`config.mk`:
```
export PLATFORM = asap7
export DESIGN_NAME = spindle_contactor_drv
export DESIGN_NICKNAME = d
export VERILOG_FILES = /design/src/rtl/spindle_contactor_drv.sv
export SDC_FILE = /design/constraint.sdc
export NUM_CORES = 1
export LEC_CHECK = 0
export BUFFER_PORTS_ARGS = -buffer_cell BUFx2_ASAP7_75t_R
export CORE_MARGIN = 0.5
export CORE_UTILIZATION = 60
export CORNER = BC
export DETAILED_ROUTE_END_ITERATION = 8
export PLACE_DENSITY_LB_ADDON = 0.1
export RECOVER_POWER = 100
export SYNTH_ARGS = -nofsm -noshare
export SYNTH_HDL_FRONTEND = slang
export SYNTH_SLANG_ARGS = --single-unit
```
`constraint.sdc`:
```
# times in ps, capacitances in fF
create_clock -name clk -period 380 [get_ports clk]
set_input_delay 19 -clock clk [delete_from_list [all_inputs] [get_ports clk]]
set_output_delay 19 -clock clk [all_outputs]
set_load 0.5 [all_outputs]
```
`src/rtl/spindle_contactor_drv.sv`:
```
// Spindle contactor driver: energises the coil on a synced run request, confirms pull-in and
// release through the debounced aux contact, enforces a restart hold-off and latches coded faults.
module spindle_contactor_drv #(
  parameter int FB_TIMEOUT      = 2_500_000,
  parameter int DEBOUNCE        = 50_000,
  parameter int RESTART_HOLDOFF = 25_000_000
) (
  input  logic       clk,
  input  logic       rst_n,
  input  logic       req,
  input  logic       estop_n,
  input  logic       aux_fb,
  input  logic       fault_clr,
  output logic       coil,
  output logic       running,
  output logic       fault,
  output logic [1:0] fault_code
);

  localparam int TMAX_P = (FB_TIMEOUT > RESTART_HOLDOFF) ? FB_TIMEOUT : RESTART_HOLDOFF;
  localparam int TW     = $clog2(TMAX_P) + 1;
  localparam int DW     = $clog2(DEBOUNCE) + 1;

  localparam logic [TW-1:0] FB_LAST = TW'(FB_TIMEOUT - 1);
  localparam logic [TW-1:0] HO_LAST = TW'(RESTART_HOLDOFF - 1);
  localparam logic [DW-1:0] DB_LAST = DW'(DEBOUNCE - 1);

  localparam logic [1:0] FC_ESTOP   = 2'b00;
  localparam logic [1:0] FC_PULLIN  = 2'b01;
  localparam logic [1:0] FC_RELEASE = 2'b10;
  localparam logic [1:0] FC_DROPOUT = 2'b11;

  typedef enum logic [2:0] {
    S_IDLE      = 3'd0,
    S_ENGAGE    = 3'd1,
    S_RUN       = 3'd2,
    S_DISENGAGE = 3'd3,
    S_HOLDOFF   = 3'd4,
    S_FAULT     = 3'd5
  } state_e;

  // {req, estop_n, aux_fb, fault_clr}
  logic [3:0]    sync1_q, sync2_q;
  logic          clr_prev_q;
  logic [1:0]    init_q, init_d;
  logic          req_s, estop_s, aux_s, clr_s, clr_rise_s, sync_ok_s;

  state_e        state_q, state_d;
  logic [TW-1:0] timer_q, timer_d;
  logic          fb_db_q, fb_db_d;
  logic [DW-1:0] db_cnt_q, db_cnt_d;
  logic          coil_q, coil_d;
  logic          running_q, running_d;
  logic          fault_q, fault_d;
  logic [1:0]    fault_code_q, fault_code_d;

  assign req_s      = sync2_q[3];
  assign estop_s    = sync2_q[2];
  assign aux_s      = sync2_q[1];
  assign clr_s      = sync2_q[0];
  assign clr_rise_s = clr_s & ~clr_prev_q;
  // The synchronisers hold reset zeros for two edges; the FSM waits so a reset-state estop
  // sample is not mistaken for a real E-stop.
  assign sync_ok_s  = init_q[1];

  // Synchroniser chains and fault_clr edge history
  always_ff @(posedge clk or negedge rst_n) begin
    if (!rst_n) begin
      sync1_q    <= 4'b0000;
      sync2_q    <= 4'b0000;
      clr_prev_q <= 1'b0;
      init_q     <= 2'd0;
    end else begin
      sync1_q    <= {req, estop_n, aux_fb, fault_clr};
      sync2_q    <= sync1_q;
      clr_prev_q <= clr_s;
      init_q     <= init_d;
    end
  end

  // Start-up qualifier and aux feedback debounce
  always_comb begin
    init_d   = sync_ok_s ? init_q : init_q + 2'd1;
    fb_db_d  = fb_db_q;
    db_cnt_d = '0;
    if (aux_s != fb_db_q) begin
      if (db_cnt_q == DB_LAST) begin
        fb_db_d  = aux_s;
        db_cnt_d = '0;
      end else begin
        db_cnt_d = db_cnt_q + DW'(1);
      end
    end else begin
      db_cnt_d = '0;
    end
  end

  // State register, timer and registered outputs
  always_ff @(posedge clk or negedge rst_n) begin
    if (!rst_n) begin
      state_q      <= S_IDLE;
      timer_q      <= '0;
      fb_db_q      <= 1'b0;
      db_cnt_q     <= '0;
      coil_q       <= 1'b0;
      running_q    <= 1'b0;
      fault_q      <= 1'b0;
      fault_code_q <= FC_ESTOP;
    end else begin
      state_q      <= state_d;
      timer_q      <= timer_d;
      fb_db_q      <= fb_db_d;
      db_cnt_q     <= db_cnt_d;
      coil_q       <= coil_d;
      running_q    <= running_d;
      fault_q      <= fault_d;
      fault_code_q <= fault_code_d;
    end
  end

  // Next-state logic: estop first, then feedback and timeout checks, then the request
  always_comb begin
    state_d      = state_q;
    fault_code_d = fault_code_q;
    if (!sync_ok_s) begin
      state_d = state_q;
    end else begin
      case (state_q)
        S_IDLE: begin
          if (!estop_s) begin
            state_d = S_FAULT; fault_code_d = FC_ESTOP;
          end else if (fb_db_q) begin
            state_d = S_FAULT; fault_code_d = FC_RELEASE;
          end else if (req_s) begin
            state_d = S_ENGAGE;
          end else begin
            state_d = S_IDLE;
          end
        end
        S_ENGAGE: begin
          if (!estop_s) begin
            state_d = S_FAULT; fault_code_d = FC_ESTOP;
          end else if (fb_db_q) begin
            state_d = S_RUN;
          end else if (timer_q == FB_LAST) begin
            state_d = S_FAULT; fault_code_d = FC_PULLIN;
          end else if (!req_s) begin
            state_d = S_DISENGAGE;
          end else begin
            state_d = S_ENGAGE;
          end
        end
        S_RUN: begin
          if (!estop_s) begin
            state_d = S_FAULT; fault_code_d = FC_ESTOP;
          end else if (!fb_db_q) begin
            state_d = S_FAULT; fault_code_d = FC_DROPOUT;
          end else if (!req_s) begin
            state_d = S_DISENGAGE;
          end else begin
            state_d = S_RUN;
          end
        end
        S_DISENGAGE: begin
          if (!estop_s) begin
            state_d = S_FAULT; fault_code_d = FC_ESTOP;
          end else if (!fb_db_q) begin
            state_d = S_HOLDOFF;
          end else if (timer_q == FB_LAST) begin
            state_d = S_FAULT; fault_code_d = FC_RELEASE;
          end else begin
            state_d = S_DISENGAGE;
          end
        end
        S_HOLDOFF: begin
          if (!estop_s) begin
            state_d = S_FAULT; fault_code_d = FC_ESTOP;
          end else if (timer_q == HO_LAST) begin
            state_d = S_IDLE;
          end else begin
            state_d = S_HOLDOFF;
          end
        end
        S_FAULT: begin
          if (clr_rise_s && estop_s && !req_s && !fb_db_q) begin
            state_d = S_HOLDOFF;
          end else begin
            state_d = S_FAULT;
          end
        end
        default: begin
          state_d = S_IDLE;
        end
      endcase
    end

    if (state_d != state_q) begin
      timer_d = '0;
    end else if (timer_q == {TW{1'b1}}) begin
      timer_d = timer_q;
    end else begin
      timer_d = timer_q + TW'(1);
    end
  end

  // Output decode from the next state so outputs change on the same edge as the state
  always_comb begin
    coil_d    = 1'b0;
    running_d = 1'b0;
    fault_d   = 1'b0;
    case (state_d)
      S_ENGAGE: coil_d = 1'b1;
      S_RUN: begin
        coil_d    = 1'b1;
        running_d = 1'b1;
      end
      S_FAULT:  fault_d = 1'b1;
      default: begin
        coil_d    = 1'b0;
        running_d = 1'b0;
        fault_d   = 1'b0;
      end
    endcase
  end

  assign coil       = coil_q & estop_s;
  assign running    = running_q;
  assign fault      = fault_q;
  assign fault_code = fault_code_q;

endmodule

```
`asap7_excerpts/config.mk`:
```
# Some lines of asap7/config.mk
# The design's config.mk overrides what is set with ?=.
export DONT_USE_CELLS          = *x1p*_ASAP7* *xp*_ASAP7*
export DONT_USE_CELLS          += SDF* ICG*
export MIN_ROUTING_LAYER       ?= M2
export MIN_CLK_ROUTING_LAYER   ?= M4
export MAX_ROUTING_LAYER       ?= M7
```
`asap7_excerpts/tech.lef`:
```
# Some lines of asap7/lef/asap7_tech_1x_201209.lef
LAYER M1
  TYPE ROUTING ;
  DIRECTION VERTICAL ;
  PITCH 0.036 ;
  WIDTH 0.018 ;
END M1
LAYER M2
  TYPE ROUTING ;
  DIRECTION HORIZONTAL ;
  WIDTH 0.018 ;
  PITCH 0.045 0.036 ;
END M2
LAYER M3
  TYPE ROUTING ;
  DIRECTION VERTICAL ;
  PITCH 0.036 ;
  WIDTH 0.018 ;
END M3
LAYER M4
  TYPE ROUTING ;
  DIRECTION HORIZONTAL ;
  PITCH 0.048 ;
  WIDTH 0.024 ;
END M4
LAYER M5
  TYPE ROUTING ;
  DIRECTION VERTICAL ;
  PITCH 0.048 ;
  WIDTH 0.024 ;
END M5
LAYER M6
  TYPE ROUTING ;
  DIRECTION HORIZONTAL ;
  PITCH 0.064 ;
  WIDTH 0.032 ;
END M6
LAYER M7
  TYPE ROUTING ;
  DIRECTION VERTICAL ;
  PITCH 0.064 ;
  WIDTH 0.032 ;
  TYPE ROUTING ;
  DIRECTION VERTICAL ;
END M7
# Some lines of asap7/lef/asap7sc7p5t_28_R_1x_220121a.lef
SITE asap7sc7p5t
  CLASS CORE ;
  SIZE 0.054 BY 0.270 ;
END asap7sc7p5t
```
`asap7_excerpts/setRC.tcl`:
```
# Some lines of asap7/setRC.tcl
# kohm/um and fF/um, for estimates until the routed wires are extracted.
set_layer_rc -layer M2 -resistance 4.62311E-02 -capacitance 1.84542E-01
set_layer_rc -layer M3 -resistance 3.63251E-02 -capacitance 1.53955E-01
set_layer_rc -layer M4 -resistance 2.03083E-02 -capacitance 1.89434E-01
set_layer_rc -layer M5 -resistance 1.93005E-02 -capacitance 1.71593E-01
set_layer_rc -layer M6 -resistance 1.18619E-02 -capacitance 1.76146E-01
set_layer_rc -layer M7 -resistance 1.25311E-02 -capacitance 1.47030E-01
set_wire_rc -signal -resistance 3.23151E-02 -capacitance 1.73323E-01
set_wire_rc -clock -resistance 5.13971E-02 -capacitance 1.44549E-01
```
`asap7_excerpts/cells.lib`:
```
/* An excerpt, not the whole library; the values are those that the flow read. Cells: for some kinds
   of gate, the type with the most total area after synthesis of run 1. It also covers part of the
   worst setup path after synthesis of run 1. Some of that path's arcs have their delay table, with
   only the index points near the path's slews and loads. Units and nominal conditions, the same in
   each file, are given once. Other cells, attributes and tables are omitted. */
/* asap7/lib/NLDM/asap7sc7p5t_INVBUF_RVT_FF_nldm_220122.lib.gz */
library (asap7sc7p5t_INVBUF_RVT_FF_nldm_211120) {
  delay_model : table_lookup;
  capacitive_load_unit (1,ff);
  leakage_power_unit : "1pW";
  time_unit : "1ps";
  voltage_unit : "1V";
  nom_temperature : 0;
  nom_voltage : 0.77;
  operating_conditions (PVT_0P77V_0C) {
    process : 1;
    temperature : 0;
    voltage : 0.77;
  }
  lu_table_template (delay_template_7x7_x1) {
    variable_1 : input_net_transition;
    variable_2 : total_output_net_capacitance;
  }
  cell (BUFx3_ASAP7_75t_R) {
    area : 0.08748;
    pin (Y) {
      direction : output;
      function : "A";
      max_capacitance : 92.16;
      timing () {
        related_pin : "A";
        timing_sense : positive_unate;
        timing_type : combinational;
        cell_fall (delay_template_7x7_x1) {
          index_1 ("10, 20, 40");
          index_2 ("2.88, 5.76, 11.52");
          values ( \
            "15.4008, 18.1104, 22.91", \
            "18.4813, 21.196, 26.0084", \
            "23.1935, 26.0286, 30.9357" \
          );
        }
      }
    }
    pin (A) {
      direction : input;
      capacitance : 0.693513;
      rise_capacitance : 0.693366;
      fall_capacitance : 0.693513;
    }
  }
}
/* asap7/lib/NLDM/asap7sc7p5t_SIMPLE_RVT_FF_nldm_211120.lib.gz */
library (asap7sc7p5t_SIMPLE_RVT_FF_nldm_250407) {
  lu_table_template (delay_template_7x7) {
    variable_1 : input_net_transition;
    variable_2 : total_output_net_capacitance;
  }
  cell (AND4x1_ASAP7_75t_R) {
    area : 0.10206;
    cell_leakage_power : 60.849;
    leakage_power () {
      value : 60.849;
    }
    pin (Y) {
      direction : output;
      function : "(A * B * C * D)";
      max_capacitance : 46.08;
    }
    pin (A) {
      direction : input;
      capacitance : 0.65759;
      rise_capacitance : 0.656388;
      fall_capacitance : 0.65759;
    }
    pin (B) {
      direction : input;
      capacitance : 0.613859;
      rise_capacitance : 0.613859;
      fall_capacitance : 0.603316;
    }
    pin (C) {
      direction : input;
      capacitance : 0.612111;
      rise_capacitance : 0.612111;
      fall_capacitance : 0.600632;
    }
    pin (D) {
      direction : input;
      capacitance : 0.630056;
      rise_capacitance : 0.630056;
      fall_capacitance : 0.617848;
    }
  }
  cell (AND4x2_ASAP7_75t_R) {
    area : 0.11664;
    pin (Y) {
      direction : output;
      function : "(A * B * C * D)";
      max_capacitance : 92.16;
      timing () {
        related_pin : "D";
        timing_sense : positive_unate;
        timing_type : combinational;
        cell_rise (delay_template_7x7) {
          index_1 ("5, 10");
          index_2 ("1.44, 2.88, 5.76");
          values ( \
            "26.2911, 29.5639, 34.8911", \
            "26.9154, 30.1883, 35.5136" \
          );
        }
      }
    }
    pin (A) {
      direction : input;
      capacitance : 0.656848;
      rise_capacitance : 0.655768;
      fall_capacitance : 0.656848;
    }
    pin (B) {
      direction : input;
      capacitance : 0.613642;
      rise_capacitance : 0.613642;
      fall_capacitance : 0.602716;
    }
    pin (C) {
      direction : input;
      capacitance : 0.611367;
      rise_capacitance : 0.611367;
      fall_capacitance : 0.600087;
    }
    pin (D) {
      direction : input;
      capacitance : 0.629098;
      rise_capacitance : 0.629098;
      fall_capacitance : 0.616871;
    }
  }
  cell (NAND2x1_ASAP7_75t_R) {
    area : 0.08748;
    cell_leakage_power : 73.0228;
    leakage_power () {
      value : 73.0228;
    }
    pin (Y) {
      direction : output;
      function : "(!A) + (!B)";
      max_capacitance : 46.08;
    }
    pin (A) {
      direction : input;
      capacitance : 1.07898;
      rise_capacitance : 1.07898;
      fall_capacitance : 1.04531;
    }
    pin (B) {
      direction : input;
      capacitance : 1.08055;
      rise_capacitance : 1.07894;
      fall_capacitance : 1.08055;
    }
  }
  cell (OR3x1_ASAP7_75t_R) {
    area : 0.08748;
    cell_leakage_power : 72.8067;
    leakage_power () {
      value : 72.8067;
    }
    pin (Y) {
      direction : output;
      function : "(A) + (B) + (C)";
      max_capacitance : 46.08;
    }
    pin (A) {
      direction : input;
      capacitance : 0.653695;
      rise_capacitance : 0.653695;
      fall_capacitance : 0.652467;
    }
    pin (B) {
      direction : input;
      capacitance : 0.613187;
      rise_capacitance : 0.60146;
      fall_capacitance : 0.613187;
    }
    pin (C) {
      direction : input;
      capacitance : 0.646268;
      rise_capacitance : 0.633163;
      fall_capacitance : 0.646268;
    }
  }
  cell (OR4x2_ASAP7_75t_R) {
    area : 0.11664;
    pin (Y) {
      direction : output;
      function : "(A) + (B) + (C) + (D)";
      max_capacitance : 92.16;
      timing () {
        related_pin : "C";
        timing_sense : positive_unate;
        timing_type : combinational;
        cell_fall (delay_template_7x7) {
          index_1 ("10, 20");
          index_2 ("1.44, 2.88, 5.76");
          values ( \
            "32.0426, 35.3186, 40.5636", \
            "33.772, 37.0467, 42.2917" \
          );
        }
      }
    }
    pin (A) {
      direction : input;
      capacitance : 0.656953;
      rise_capacitance : 0.656953;
      fall_capacitance : 0.655805;
    }
    pin (B) {
      direction : input;
      capacitance : 0.61397;
      rise_capacitance : 0.602273;
      fall_capacitance : 0.61397;
    }
    pin (C) {
      direction : input;
      capacitance : 0.611683;
      rise_capacitance : 0.599487;
      fall_capacitance : 0.611683;
    }
    pin (D) {
      direction : input;
      capacitance : 0.629715;
      rise_capacitance : 0.616013;
      fall_capacitance : 0.629715;
    }
  }
  cell (OR5x1_ASAP7_75t_R) {
    area : 0.11664;
    pin (Y) {
      direction : output;
      function : "(A) + (B) + (C) + (D) + (E)";
      max_capacitance : 46.08;
      timing () {
        related_pin : "E";
        timing_sense : positive_unate;
        timing_type : combinational;
        cell_fall (delay_template_7x7) {
          index_1 ("10, 20, 40, 80");
          index_2 ("2.88, 5.76, 11.52");
          values ( \
            "40.6736, 49.1681, 63.9006", \
            "42.1233, 50.6051, 65.3382", \
            "44.5211, 53.0345, 67.7755", \
            "47.7857, 56.4203, 71.3412" \
          );
        }
      }
    }
    pin (A) {
      direction : input;
      capacitance : 0.56734;
      rise_capacitance : 0.56734;
      fall_capacitance : 0.565436;
    }
    pin (B) {
      direction : input;
      capacitance : 0.522478;
      rise_capacitance : 0.511084;
      fall_capacitance : 0.522478;
    }
    pin (C) {
      direction : input;
      capacitance : 0.520474;
      rise_capacitance : 0.508527;
      fall_capacitance : 0.520474;
    }
    pin (D) {
      direction : input;
      capacitance : 0.52088;
      rise_capacitance : 0.508005;
      fall_capacitance : 0.52088;
    }
    pin (E) {
      direction : input;
      capacitance : 0.561649;
      rise_capacitance : 0.547954;
      fall_capacitance : 0.561649;
    }
  }
  cell (XOR2x2_ASAP7_75t_R) {
    area : 0.16038;
    cell_leakage_power : 157.72;
    leakage_power () {
      value : 157.72;
    }
    pin (Y) {
      direction : output;
      function : "(A * !B) + (!A * B)";
      max_capacitance : 92.16;
      timing () {
        related_pin : "B";
        timing_sense : non_unate;
        timing_type : combinational;
        cell_rise (delay_template_7x7) {
          index_1 ("10, 20");
          index_2 ("1.44, 2.88, 5.76");
          values ( \
            "25.3921, 28.0178, 32.4869", \
            "28.3523, 30.9757, 35.4471" \
          );
        }
      }
    }
    pin (A) {
      direction : input;
      capacitance : 0.995826;
      rise_capacitance : 0.918719;
      fall_capacitance : 0.995826;
    }
    pin (B) {
      direction : input;
      capacitance : 1.08174;
      rise_capacitance : 1.08174;
      fall_capacitance : 1.0752;
    }
  }
}
/* asap7/lib/NLDM/asap7sc7p5t_SEQ_RVT_FF_nldm_220123.lib */
library (asap7sc7p5t_SEQ_RVT_FF_nldm_220123) {
  lu_table_template (delay_template_7x7) {
    variable_1 : input_net_transition;
    variable_2 : total_output_net_capacitance;
  }
  cell (DFFASRHQNx1_ASAP7_75t_R) {
    area : 0.37908;
    leakage_power () {
      value : 190.671;
    }
    pin (QN) {
      direction : output;
      function : "IQN";
      max_capacitance : 46.08;
      timing () {
        related_pin : "CLK";
        timing_sense : non_unate;
        timing_type : rising_edge;
        cell_fall (delay_template_7x7) {
          index_1 ("5, 10");
          index_2 ("2.88, 5.76");
          values ( \
            "46.7566, 56.3899", \
            "48.2945, 57.9249" \
          );
        }
      }
    }
    pin (CLK) {
      direction : input;
      capacitance : 0.503152;
      rise_capacitance : 0.503152;
      fall_capacitance : 0.502958;
    }
    pin (D) {
      direction : input;
      capacitance : 0.623429;
      rise_capacitance : 0.623429;
      fall_capacitance : 0.620511;
    }
    pin (RESETN) {
      direction : input;
      capacitance : 0.802909;
      rise_capacitance : 0.802909;
      fall_capacitance : 0.800303;
    }
    pin (SETN) {
      direction : input;
      capacitance : 1.16446;
      rise_capacitance : 1.16211;
      fall_capacitance : 1.16446;
    }
    ff (IQN,IQNN) {
      clear : "!SETN";
      clocked_on : "CLK";
      next_state : "!D";
      preset : "!RESETN";
    }
  }
}
```
==> After elaboration in Yosys (flattened, before gate mapping) <==
Cells that the tools add are included.
{ "word_totals": {"input_bits": 6, "output_inout_bits": 5, "reg_bits": 63, "wordCells": 89} }
{ "classes": {"add_sub_neg": 3, "muxes": 38, "reduce_logical": 10, "eq_ne": 22, "n_bitwise": 3} }
{ "ops": {"columns": ["operator", "n"], "rows": [
  ["two-way mux 26 bit", 2],
  ["two-way mux 3 bit", 13],
  ["two-way mux 17 bit", 2],
  ["adder 26 x 1 -> 26 bit (second input constant)", 1],
  ["equality test 26 x 22 -> 1 bit (second input constant)", 1],
  ["equality test 26 x 25 -> 1 bit (second input constant)", 1],
  ["equality test 26 bit (second input constant)", 1],
  ["two-way mux 2 bit", 13],
  ["!= test 3 bit (second input constant)", 6],
  ["one-hot mux 3 bit (6 select lines)", 1],
  ["adder 17 x 1 -> 17 bit (second input constant)", 1],
  ["equality test 17 x 16 -> 1 bit (second input constant)", 1],
  ["one-hot mux 2 bit (5 select lines)", 1],
  ["equality test 3 x 2 -> 1 bit (second input constant)", 3],
  ["equality test 3 bit (second input constant)", 3],
  ["AND reduction 9 bit", 1],
  ["equality test 3 x 1 -> 1 bit (second input constant)", 2],
  ["two-way mux 1 bit", 6],
  ["nonzero test 5 bit", 1],
  ["!= test 2 bit (second input constant)", 2],
  ["logical AND 1 bit", 3],
  ["logical NOT 3 bit", 1],
  ["!= test 3 bit", 1],
  ["adder 2 x 1 -> 2 bit (second input constant)", 1],
  ["6 further kinds", 8]
]} }

==> Depth between registers and ports, before layout <==
Gate-level depths: netlist of run 1.
{ "depth": {"depth_word": 11, "ltp_mapped": 9, "depth_no_buf": 6} }

==> Worst setup path before layout of run 1 <==
OpenSTA, ideal clock, no wires.
{ "synth_path": {"path_type": "reg2reg", "startpoint": "reg timer_q[0]", "endpoint": "reg timer_q[21]", "required_time_ps": 365.1, "synth_period_minus_slack_ps": 279.2, "n_path_buf": 1, "path_stages_with_launch": 8, "arrival_time_ps": 264.3, "setup_ps": 14.9, "slack_ps": 100.8, "path_cell_list": "DFFASRHQNx1 -> OR5x1 -> OR5x1 -> BUFx3 -> OR4x2 -> OR4x1 -> XOR2x2 -> AND4x2"} }
{ "synth_via": {"elab_chain_len": 8, "word_cells_on_any_way": 18, "cone_classes": "1 x add/sub; 5 x eq/ne; 12 x mux"} }
{ "synth_lines": {"columns": ["element", "line", "rtl"], "rows": [
  ["start: declaration", "49", "logic [TW-1:0] timer_q, timer_d;"],
  ["start signal: assignment", "111", "timer_q <= timer_d;"],
  ["equality test 26 x 22 -> 1 bit", "145, 169", null],
  ["two-way mux 3 bit, on equally long branches", "145, 169", null],
  ["two-way mux 3 bit, on equally long branches", "143, 167", null],
  ["two-way mux 3 bit, on equally long branches", "141, 165", null],
  ["one-hot mux 3 bit (6 select lines)", "128", "case (state_q)"],
  ["two-way mux 3 bit", "125", "if (!sync_ok_s) begin"],
  ["!= test 3 bit", "197", "if (state_d != state_q) begin"],
  ["!= test 2 bit (no source line) or two-way mux 26 bit (tied branches)", null, null]
]} }
Several ways; a longest one is shown, not always the timed one. The select of a mux whose other input is x is not followed.
A chain may end at the register's enable or synchronous reset.

==> Worst setup path after layout of run 1 <==
{ "layout_path": {"startpoint": "reg timer_q[15]", "endpoint": "reg timer_q[21]"} }
The elaborated chain is that of the path after synthesis.

==> Use of the excerpt's cells after synthesis of run 1 <==
{ "synth_cells_by_type": {"columns": ["cell", "n", "total_area_um2"], "rows": [
  ["DFFASRHQNx1", 63, 23.882],
  ["AND4x1", 27, 2.756],
  ["XOR2x2", 15, 2.406],
  ["NAND2x1", 20, 1.750],
  ["OR3x1", 19, 1.662],
  ["OR5x1", 9, 1.050],
  ["BUFx3", 5, 0.437],
  ["AND4x2", 3, 0.350],
  ["OR4x2", 3, 0.350],
  ["other types (25)", 178, 16.869],
  ["all cells", 342, 51.511]
]} }

==> Worst setup path after synthesis of run 1, arc by arc <==
OpenSTA, ideal clock, no wires.
{ "synth_launch": {"path_type": "reg2reg", "launch_clk_at_ps": 0.0} }
{ "synth_path_arcs": {"columns": ["cell", "pins", "edge_in_out", "input_slew_ps", "load_cap_fF", "arc_delay_ps"], "rows": [
  ["DFFASRHQNx1", "CLK -> QN", "rise -> fall", 0.0, 3.46, 47.1],
  ["OR5x1", "E -> Y", "fall -> fall", 29.6, 4.18, 47.1],
  ["OR5x1", "C -> Y", "fall -> fall", 29.0, 0.69, 33.8],
  ["BUFx3", "A -> Y", "fall -> fall", 11.5, 5.66, 18.5],
  ["OR4x2", "C -> Y", "fall -> fall", 12.6, 4.75, 39.2],
  ["OR4x1", "D -> Y", "fall -> fall", 20.9, 1.08, 29.3],
  ["XOR2x2", "B -> Y", "fall -> rise", 12.2, 0.63, 24.6],
  ["AND4x2", "D -> Y", "rise -> rise", 6.9, 0.62, 24.7]
]} }
{ "synth_path_end": {"arrival_time_ps": 264.3, "required_time_ps": 365.1, "slack_ps": 100.8} }

==> results of run 1 <==
[cell usage in the layout (no fill, tap or decap)]
master       netlist  layout
NAND3x1            2       2
TIEHIx1            1      63
BUFx8              0       1
XNOR2x1            1       1
NAND2x1           20      20
AO21x1            14      14
BUFx12             0       2
DFFASRHQNx1       63      63
AND2x2            14      14
XNOR2x2            6       6
AO32x1             1       1
OR4x1              9      11
OA21x2             9       9
AND3x1            17      17
AND4x1            27      27
OR4x2              3       1
OR3x4              1       1
INVx1             30      30
XOR2x2            15      15
NOR3x1             7       7
INVx3              0       3
NOR2x1            14      14
INVx4              0       1
OA211x2            4       4
OR5x1              9       9
AND5x1             4       4
AOI21x1            8       8
OR2x2             12      12
AO31x2             3       3
AOI22x1            1       1
OAI21x1            6       6
AND4x2             3       3
AO221x1            1       1
BUFx2             11      32
AO22x1             1       1
OR3x1             19      19
[how the worst max path moves through the flow]
stage	slack (ps)	cells after the start	to	startpoint
after CTS	81	6	timer_q[21]$_DFFE_PN0P_	timer_q[7]$_DFFE_PN0P_
after floorplan	101	7	timer_q[21]$_DFFE_PN0P_	timer_q[0]$_DFFE_PN0P_
final	75	7	timer_q[21]$_DFFE_PN0P_	timer_q[15]$_DFFE_PN0P_
after global routing	67	7	timer_q[21]$_DFFE_PN0P_	timer_q[15]$_DFFE_PN0P_
after detailed placement	84	6	timer_q[21]$_DFFE_PN0P_	timer_q[7]$_DFFE_PN0P_
after global placement	88	7	timer_q[21]$_DFFE_PN0P_	timer_q[15]$_DFFE_PN0P_
[registers in the layout, indices dropped and copies added (netlist names), 2 cells and up]
| register | cells |
|---|---|
| init_q | 2 |
| db_cnt_q | 17 |
| sync1_q | 4 |
| state_q | 3 |
| sync2_q | 4 |
| fault_code | 2 |
| timer_q | 26 |
[stage by stage]
step | cell area (um2) | worst slack [ps]
after global routing | 58.1 | 67.3
final | 58.1 | 74.6
after floorplan | 54.2 | 101
after global placement | 55.6 | 88.2
after CTS | 58.1 | 81.1
after detailed placement | 55.6 | 84.1
[worst reg2reg max path: stages (launching register included)]
cell and delay [ps]:
DFFASRHQNx1 69, AND5x1 38, AND4x1 33, AND4x1 29
NOR2x1 13, NAND3x1 40, BUFx2 39, AND4x2 32
[kinds of logic after synthesis]
logic type / share of synthesized area
buffers and inverters: 0.0524
DFF: 0.464
xor gates and xnor gates: 0.0688
and+or+nand+nor: 0.308
other: 0.000849
AOI/OAI and AO/OA: 0.106
[final cells by class]
class                      instances  area share
multi-input combinational        231       0.428
sequential                        63       0.411
tie                               63      0.0475
tap                               68      0.0341
timing repair buffer              23      0.0289
inverter                          30      0.0226
clock buffer                      12      0.0223
clock inverter                     4     0.00527
[timing repair]
| item | CTS | global route |
|---|---|---|
| endpoints found under the hold margin | 4 | 0 |
| setup buffers | 0 | 0 |
| hold buffers | 12 | 0 |
[where the power goes]
part	switching (mW)	leakage (nW)	total (mW)	internal [mW]
Sequential	0.0273	6.63	0.215	0.188
Clock	0.0957	1.21	0.180	0.0845
Combinational	0.148	18.5	0.248	0.0993
[metal layers]
layer / vias up / GRT usage / share of wire
M3: 201 / 0.200 / 0.52
M1: 1305 / - / -
M4: 21 / 0.0199 / 0.085
M6: 0 / 0 / 0
M5: 0 / 0.0292 / 0.018
M7: - / 0 / 0
M2: 1982 / 0.247 / 0.37
[synthesized netlist by cell type]
cell type	instances
AND2x2	14
AND3x1	17
AND4x1	27
AND4x2	3
AND5x1	4
AO21x1	14
AO221x1	1
AO22x1	1
AO31x2	3
AO32x1	1
AOI21x1	8
AOI22x1	1
BUFx2	11
BUFx3	5
BUFx6f	1
DFFASRHQNx1	63
INVx1	30
NAND2x1	20
NAND3x1	2
NOR2x1	14
NOR3x1	7
OA211x2	4
OA21x2	9
OAI21x1	6
OR2x2	12
OR3x1	19
OR3x4	1
OR4x1	9
OR4x2	3
OR5x1	9
TIEHIx1	1
XNOR2x1	1
XNOR2x2	6
XOR2x2	15
==> impl_metrics.csv, run 1 <==
group,metric,value,unit
clock_network,cts_sinks,63,
setup_path,r2r-end,"timer_q[21]$_DFFE_PN0P_",
timing,whs,5.08,ps
synthesis,synth_top_area_share,0.464,
routing,drtPass1Iterations,4,
die,row_count,34,
final_layout,nNetsFinal,427,
grt,gr-total-overflow,0,
setup_path,cpPeakStageDelay,69,ps
clock_network,cts_buffers,9,
timing,hold_viol_final,0,
setup_path,crit_chain,"AND5x1, AND4x1, AND4x1, NOR2x1, NAND3x1, BUFx2, AND4x2",
routing,routed_via_density,7.10,
setup_path,cp-start-kind,"flip-flop",
synthesis,synth.avg_cell_area,0.151,um2
power,power.total,0.643,mW
synthesis,ys_seq_elements,63,
grt,grt_max_degree,64,
worst_hold_path,min_to,"sync1_q[3]$_DFF_PN0_",
power,power_density,11100,mW/mm2
synthesis,synth_area,51.5,um2
power,p_leak,26.3,nW
job,drv_cap,0,
clock_network,cts_max_path_buffers,2,
routing,m4RoutedLength,71,um
routing,wl_m2,311,um
placement,dp_cells,466,
die,start_util,0.611,
setup_path,path_max_fanout,14,
final_layout,fillers,433,
setup_path,r2r_slack,75,ps
grt,grt_pass1_vias,3150,
clock_network,cts_tree,"built",
timing,rsz0062_at_grt,"no",
routing,wl_per_cell,1.69,um
clock_network,h-tree-depth,3,
routing,via_count,3509,
final_layout,seq_area,23.9,um2
worst_hold_path,whs_path_depth,4,
clock_network,clk_latency,46,ps
setup_path,crit_arrival,338,ps
timing,fin_skew,4.33,ps
final_layout,multi_input_area,24.9,um2
setup_path,endpoint_kind,"flip-flop",
timing,slew_violations,0,
timing,relSlewSlack,0.358,
grt,grt_usage,0.101,
grt,grt_pass1_wl,1410,um
timing,setup_tns,0,ps
synthesis,ys_top_cells_by_area,"DFFASRHQNx1 46%, AND4x1 5.3%, XOR2x2 4.7%",
synthesis,ys_seq_area_frac,0.464,
worst_hold_path,min_from,"req",
clock_network,cts_resized,0,
setup_path,crit_family,"simple AND/OR/NAND/NOR gates",
die,die-area,105,um2
die,core_area,84.3,um2
routing,initialDrtViolationCount,148,
final_layout,syn_to_final_growth,12.7,%
placement,dp_hpwl,566,um
routing,m3_length,435,um
synthesis,synthCells,342,
setup_path,path_buf_inv,1,
final_layout,antenna_cells,0,
die,die_h,10.3,um
final_layout,utilization,0.689,
final_layout,fin_cells,494,
routing,drc_errors,0,
power,vdd_ir_drop_max,4.36,mV
synthesis,yosys.area.top_type,"DFFASRHQNx1",
final_layout,drive_gt1_frac,0.251,
setup_path,r2r_start,"timer_q[15]$_DFFE_PN0P_",
setup_path,cp.required,413,ps
timing,tightest_slew,205,ps
timing,finalCritPeriodShare,0.804,
routing,antenna_left,0,
timing,finalCriticalPeriod,305,ps
status,status,"completed",
clock_network,cts.clk_slew.worst_paths,26,ps
setup_path,crit_top_cell,"AND4x1",
routing,drt_wl_total,834,um
synthesis,ys.warnings.count,1,
worst_hold_path,min_path_type,"in2reg",
timing,fmax,3.27,GHz
die,die_x,10.3,um
placement,placement.io_buffers,10,
synthesis,ys_types,34,
setup_path,critPathKind,"reg2reg",
die,ios,11,
setup_path,crit_slowest_cell,"DFFASRHQNx1",
clock_network,root_buffer,"BUFx2",
placement,routabilityCongestion,0.531,
timing,setup_violations,0,
setup_path,rr_worst_depth,7,
Power figures use the tool's default switching activity.
==> run 2: changes to the inputs <==
- clock period: 380 -> 282 ps (I/O delays scaled with it)
==> impl_metrics.csv, run 2 (same netlist as run 1, synthesis figures left out) <==
group,metric,value,unit
status,status,"complete, but fails checks",
status,violations,"negative hold slack",
routing,initialDrtViolationCount,98,
grt,gr-total-overflow,0,
clock_network,h-tree-depth,3,
setup_path,crit_arrival,308,ps
clock_network,cts_buffers,9,
setup_path,cpPeakStageDelay,54,ps
routing,wl_m2,338,um
setup_path,crit_top_cell,"OR5x1",
timing,finalCriticalPeriod,276,ps
power,p_leak,28.8,nW
placement,routabilityCongestion,0.549,
placement,dp_cells,482,
final_layout,largest-register,"timer_q",
power,vdd_ir_drop_max,5.76,mV
routing,m3_length,465,um
setup_path,crit_chain,"OR5x1, OR5x1, OR4x2, OR4x1, XOR2x2, AND4x2",
final_layout,largest_reg_flops,26,
routing,via_count,3595,
grt,grt_max_degree,64,
routing,antenna_left,0,
die,core_area,84.3,um2
die,die-area,105,um2
routing,m4RoutedLength,63,um
die,ios,11,
grt,grt_pass1_wl,1500,um
final_layout,top_regs,"timer_q (26), db_cnt_q (17)",
grt,grt_usage,0.107,
timing,setup_tns,0,ps
clock_network,clk_latency,45,ps
setup_path,r2r_slack,6,ps
timing,whs,-0.450,ps
placement,dp_hpwl,602,um
clock_network,cts_tree,"built",
grt,grt_pass1_vias,3306,
timing,hold_viol_final,1,
timing,relSlewSlack,0.317,
routing,routed_via_density,6.98,
routing,drc_errors,0,
setup_path,path_buf_inv,0,
final_layout,nNetsFinal,448,
timing,setup_violations,0,
timing,fin_skew,3.71,ps
job,drv_cap,0,
setup_path,crit_family,"simple AND/OR/NAND/NOR gates",
placement,placement.io_buffers,10,
final_layout,layout.cells.most_common_list,"63 x DFFASRHQNx1, 63 x TIEHIx1, 39 x BUFx2",
routing,wl_per_cell,1.71,um
setup_path,critPathKind,"reg2reg",
timing,finalCritPeriodShare,0.979,
clock_network,cts.clk_slew.worst_paths,23,ps
setup_path,crit_slowest_cell,"DFFASRHQNx1",
final_layout,fin_cells,515,
timing,slew_violations,0,
timing,fmax,3.62,GHz
final_layout,drive_gt1_frac,0.291,
clock_network,root_buffer,"BUFx2",
final_layout,syn_to_final_growth,16.5,%
clock_network,cts_sinks,63,
die,die_x,10.3,um
setup_path,cp-start-kind,"flip-flop",
die,die_h,10.3,um
final_layout,antenna_cells,0,
die,row_count,34,
setup_path,endpoint_kind,"flip-flop",
die,start_util,0.611,
timing,rsz0062_at_grt,"no",
clock_network,cts_max_path_buffers,2,
setup_path,cp.required,313,ps
worst_hold_path,min_path_type,"in2async",
routing,drt_wl_total,882,um
power,power_density,15300,mW/mm2
final_layout,fillers,429,
setup_path,path_max_fanout,6,
routing,drtPass1Iterations,4,
timing,tightest_slew,219,ps
run 2: cell count changes in the layout (fill, tap and decap cells not counted), sizes merged:
cell | before | now
INV | 34 | 31
BUF | 35 | 59
run 2: through the flow:
step	area (um2)	setup WS (ps)	power [mW]	hold slack (ps)	utilization
6_report	60.0	5.81	0.918	-0.450	0.712
3_5_place_dp	57.0	11.0	0.657	15.2	0.677
2_1_floorplan	54.2	2.82	0.608	-2.80	-
4_1_cts	60.0	5.28	0.918	9.30	0.711
3_3_place_gp	57.0	12.3	0.652	15.1	0.677
5_1_grt	60.0	0.756	0.947	9.01	0.712
run 2: final timing paths:
kind / end / from / cells past startpoint
worst max-delay path: timer_q[21]$_DFFE_PN0P_ / timer_q[3]$_DFFE_PN0P_ / 6
worst min register to register: sync2_q[2]$_DFF_PN0_ / sync1_q[2]$_DFF_PN0_ / 1
max in group asynchronous: sync1_q[1]$_DFF_PN0_ / rst_n / 1
min in group clk: sync1_q[0]$_DFF_PN0_ / fault_clr / 5
worst max register to register: timer_q[21]$_DFFE_PN0P_ / timer_q[3]$_DFFE_PN0P_ / 6
worst min-delay path: fault_code[1]$_DFFE_PN0P_ / rst_n / 1
run 2: repair_timing:
item                       4_1_cts  5_1_grt
setup endpoints to repair        0        1
gates resized for setup          0        0
setup buffers                    0        1
hold buffers                    16        0
hold endpoints to repair         4        0
run 2: area by class of cell:
type,instances,area [um2],share of cell area
Timing Repair Buffer,44,3.44,0.0573
Sequential cell,63,23.9,0.398
Clock inverter,1,0.0729,0.00121
Multi-Input combinational cell,231,24.9,0.415
Clock buffer,15,1.68,0.0279
Inverter,30,1.31,0.0219
Tap cell,68,1.98,0.0330
Tie cell,63,2.76,0.0459
run 2: per-layer routing:
layer | part of all wire | global-route usage
M4 | 0.071 | 0.0259
M7 | 0 | 0
M6 | 0 | 0
M5 | 0.016 | 0.0272
M3 | 0.53 | 0.219
M2 | 0.38 | 0.252
run 2: power by group:
group | leakage [nW] | total, mW | internal [mW] | switching (mW)
Combinational | 20.8 | 0.377 | 0.158 | 0.219
Sequential | 6.63 | 0.281 | 0.253 | 0.0280
Clock | 1.36 | 0.259 | 0.140 | 0.119
Total | 28.8 | 0.918 | 0.552 | 0.366
==> run 3: changes to the inputs <==
--- a/config.mk
+++ b/config.mk
@@ -8,5 +8,5 @@
 export BUFFER_PORTS_ARGS = -buffer_cell BUFx2_ASAP7_75t_R
 export CORE_MARGIN = 0.5
-export CORE_UTILIZATION = 60
+export CORE_UTILIZATION = 49
 export CORNER = BC
 export DETAILED_ROUTE_END_ITERATION = 8
==> constraint.sdc (replaced) <==
# times in ps, capacitances in fF
create_clock -name clk -period 282 [get_ports clk]
set_input_delay 14.1 -clock clk [delete_from_list [all_inputs] [get_ports clk]]
set_output_delay 14.1 -clock clk [all_outputs]
set_load 5 [all_outputs]
==> impl_metrics.csv, run 3 (same netlist as run 1, synthesis figures left out) <==
group,metric,value,unit
status,status,"complete, but fails checks",
status,violations,"negative hold slack",
final_layout,layout.cells.most_common_list,"63 x DFFASRHQNx1, 63 x TIEHIx1, 39 x BUFx2",
clock_network,cts.clk_slew.worst_paths,28,ps
setup_path,cp.required,317,ps
power,power.total,0.894,mW
final_layout,largest_reg_flops,26,
power,p_leak,29.0,nW
clock_network,root_buffer,"BUFx2",
worst_hold_path,min_path_type,"in2async",
timing,setup_violations,0,
setup_path,cp-start-kind,"flip-flop",
die,die-area,127,um2
timing,tightest_slew,267,ps
clock_network,cts_tree,"built",
routing,drt_wl_total,905,um
timing,finalCriticalPeriod,269,ps
setup_path,rr_worst_depth,6,
timing,relSlewSlack,0.165,
clock_network,cts_sinks,63,
routing,antenna_left,0,
final_layout,drive_gt1_frac,0.299,
grt,grt_max_degree,64,
die,start_util,0.505,
routing,initialDrtViolationCount,95,
setup_path,path_buf_inv,0,
setup_path,crit_slowest_cell,"DFFASRHQNx1",
placement,routabilityCongestion,0.550,
timing,whs,-7.35,ps
final_layout,antenna_cells,0,
final_layout,syn_to_final_growth,17.0,%
timing,finalCritPeriodShare,0.953,
final_layout,utilization,0.591,
setup_path,crit_chain,"XOR2x2, AND3x1, AO21x1, AO21x1, OA211x2, AND4x2",
setup_path,endpoint_kind,"flip-flop",
timing,hold_viol_final,2,
routing,routed_via_density,6.62,
placement,dp_hpwl,605,um
timing,setup_tns,0,ps
die,row_count,37,
job,drv_cap,0,
routing,wl_m2,370,um
die,ios,11,
final_layout,nNetsFinal,453,
routing,wl_per_cell,1.72,um
timing,slew_violations,0,
timing,rsz0062_at_grt,"no",
clock_network,cts_resized,0,
setup_path,crit_arrival,303,ps
clock_network,clk_latency,48,ps
placement,placement.io_buffers,10,
grt,grt_pass1_vias,3283,
die,core_area,102,um2
timing,fin_skew,4.38,ps
die,die_x,11.3,um
die,die_h,11.3,um
clock_network,cts_setup_buffers,0,
setup_path,r2r_slack,13,ps
setup_path,path_max_fanout,26,
clock_network,cts_hold_buf,16,
final_layout,fillers,577,
final_layout,largest-register,"timer_q",
power,vdd_ir_drop_max,9.14,mV
setup_path,cpPeakStageDelay,66,ps
grt,grt_pass1_wl,1520,um
routing,drtPass1Iterations,4,
power,power_density,14800,mW/mm2
setup_path,critPathKind,"reg2reg",
grt,gr-total-overflow,0,
routing,m4RoutedLength,58,um
setup_path,crit_top_cell,"AO21x1",
clock_network,cts_max_path_buffers,2,
routing,m3_length,459,um
setup_path,crit_cells,6,
setup_path,crit_family,"compound AO/OA/AOI/OAI gates",
timing,fmax,3.72,GHz
clock_network,cts_buffers,9,
routing,drc_errors,0,
grt,grt_usage,0.0954,
final_layout,top_regs,"timer_q (26), db_cnt_q (17)",
routing,via_count,3482,
clock_network,h-tree-depth,3,
-- run 3: changes by cell type in the layout (fill, tap and decap cells not counted), sizes merged --
cell,delta
INV,+5
-- run 3: path summary, 6_finish.rpt --
path                                           end            startpoint
hold reg to reg               sync2_q[3]$_DFF_PN0_  sync1_q[3]$_DFF_PN0_
setup / recovery           timer_q[20]$_DFFE_PN0P_  state_q[0]$_DFF_PN0_
min in group clk              sync1_q[2]$_DFF_PN0_               estop_n
hold / removal             timer_q[20]$_DFFE_PN0P_                 rst_n
setup reg to reg           timer_q[20]$_DFFE_PN0P_  state_q[0]$_DFF_PN0_
max in group asynchronous  timer_q[22]$_DFFE_PN0P_                 rst_n
-- run 3: worst reg2reg max path: stages, from the launching register on --
cell	delay, ps
DFFASRHQNx1	66
XOR2x2	38
AND3x1	21
AO21x1	19
AO21x1	19
OA211x2	48
AND4x2	46
-- run 3: where the power goes --
part	switching (mW)	total, mW	internal, mW
combinational	0.237	0.394	0.157
sequential	0.0253	0.279	0.253
clock	0.140	0.221	0.0810
total	0.402	0.894	0.491
-- run 3: per-stage QoR --
stage	setup WS [ps]	area (um2)	instances
detailed placement	19.8	57.6	493
finish	13.4	60.3	526
floorplan	2.82	54.2	404
CTS	16.6	60.2	525
global placement	23.1	57.6	493
global route	8.35	60.3	526
-- run 3: layer usage --
layer  vias to the layer above  part of all wire  global-route usage
M1                        1357                 -                   -
M2                        1952              0.41               0.229
M3                         155              0.51               0.188
M4                          18             0.064              0.0256
M5                           0             0.018              0.0277
M6                           0                 0                   0
M7                           -                 0                   0
-- run 3: cell type report --
| class | count | area [um2] | share of cell area |
|---|---|---|---|
| flip-flops and latches | 63 | 23.9 | 0.396 |
| clock inverters | 6 | 0.525 | 0.00871 |
| inverters | 30 | 1.31 | 0.0218 |
| multi-input cells | 231 | 24.9 | 0.413 |
| repair buffers | 49 | 3.85 | 0.0639 |
| tie cells | 63 | 2.76 | 0.0457 |
| well taps | 74 | 2.16 | 0.0358 |
| clock buffers | 10 | 0.889 | 0.0148 |
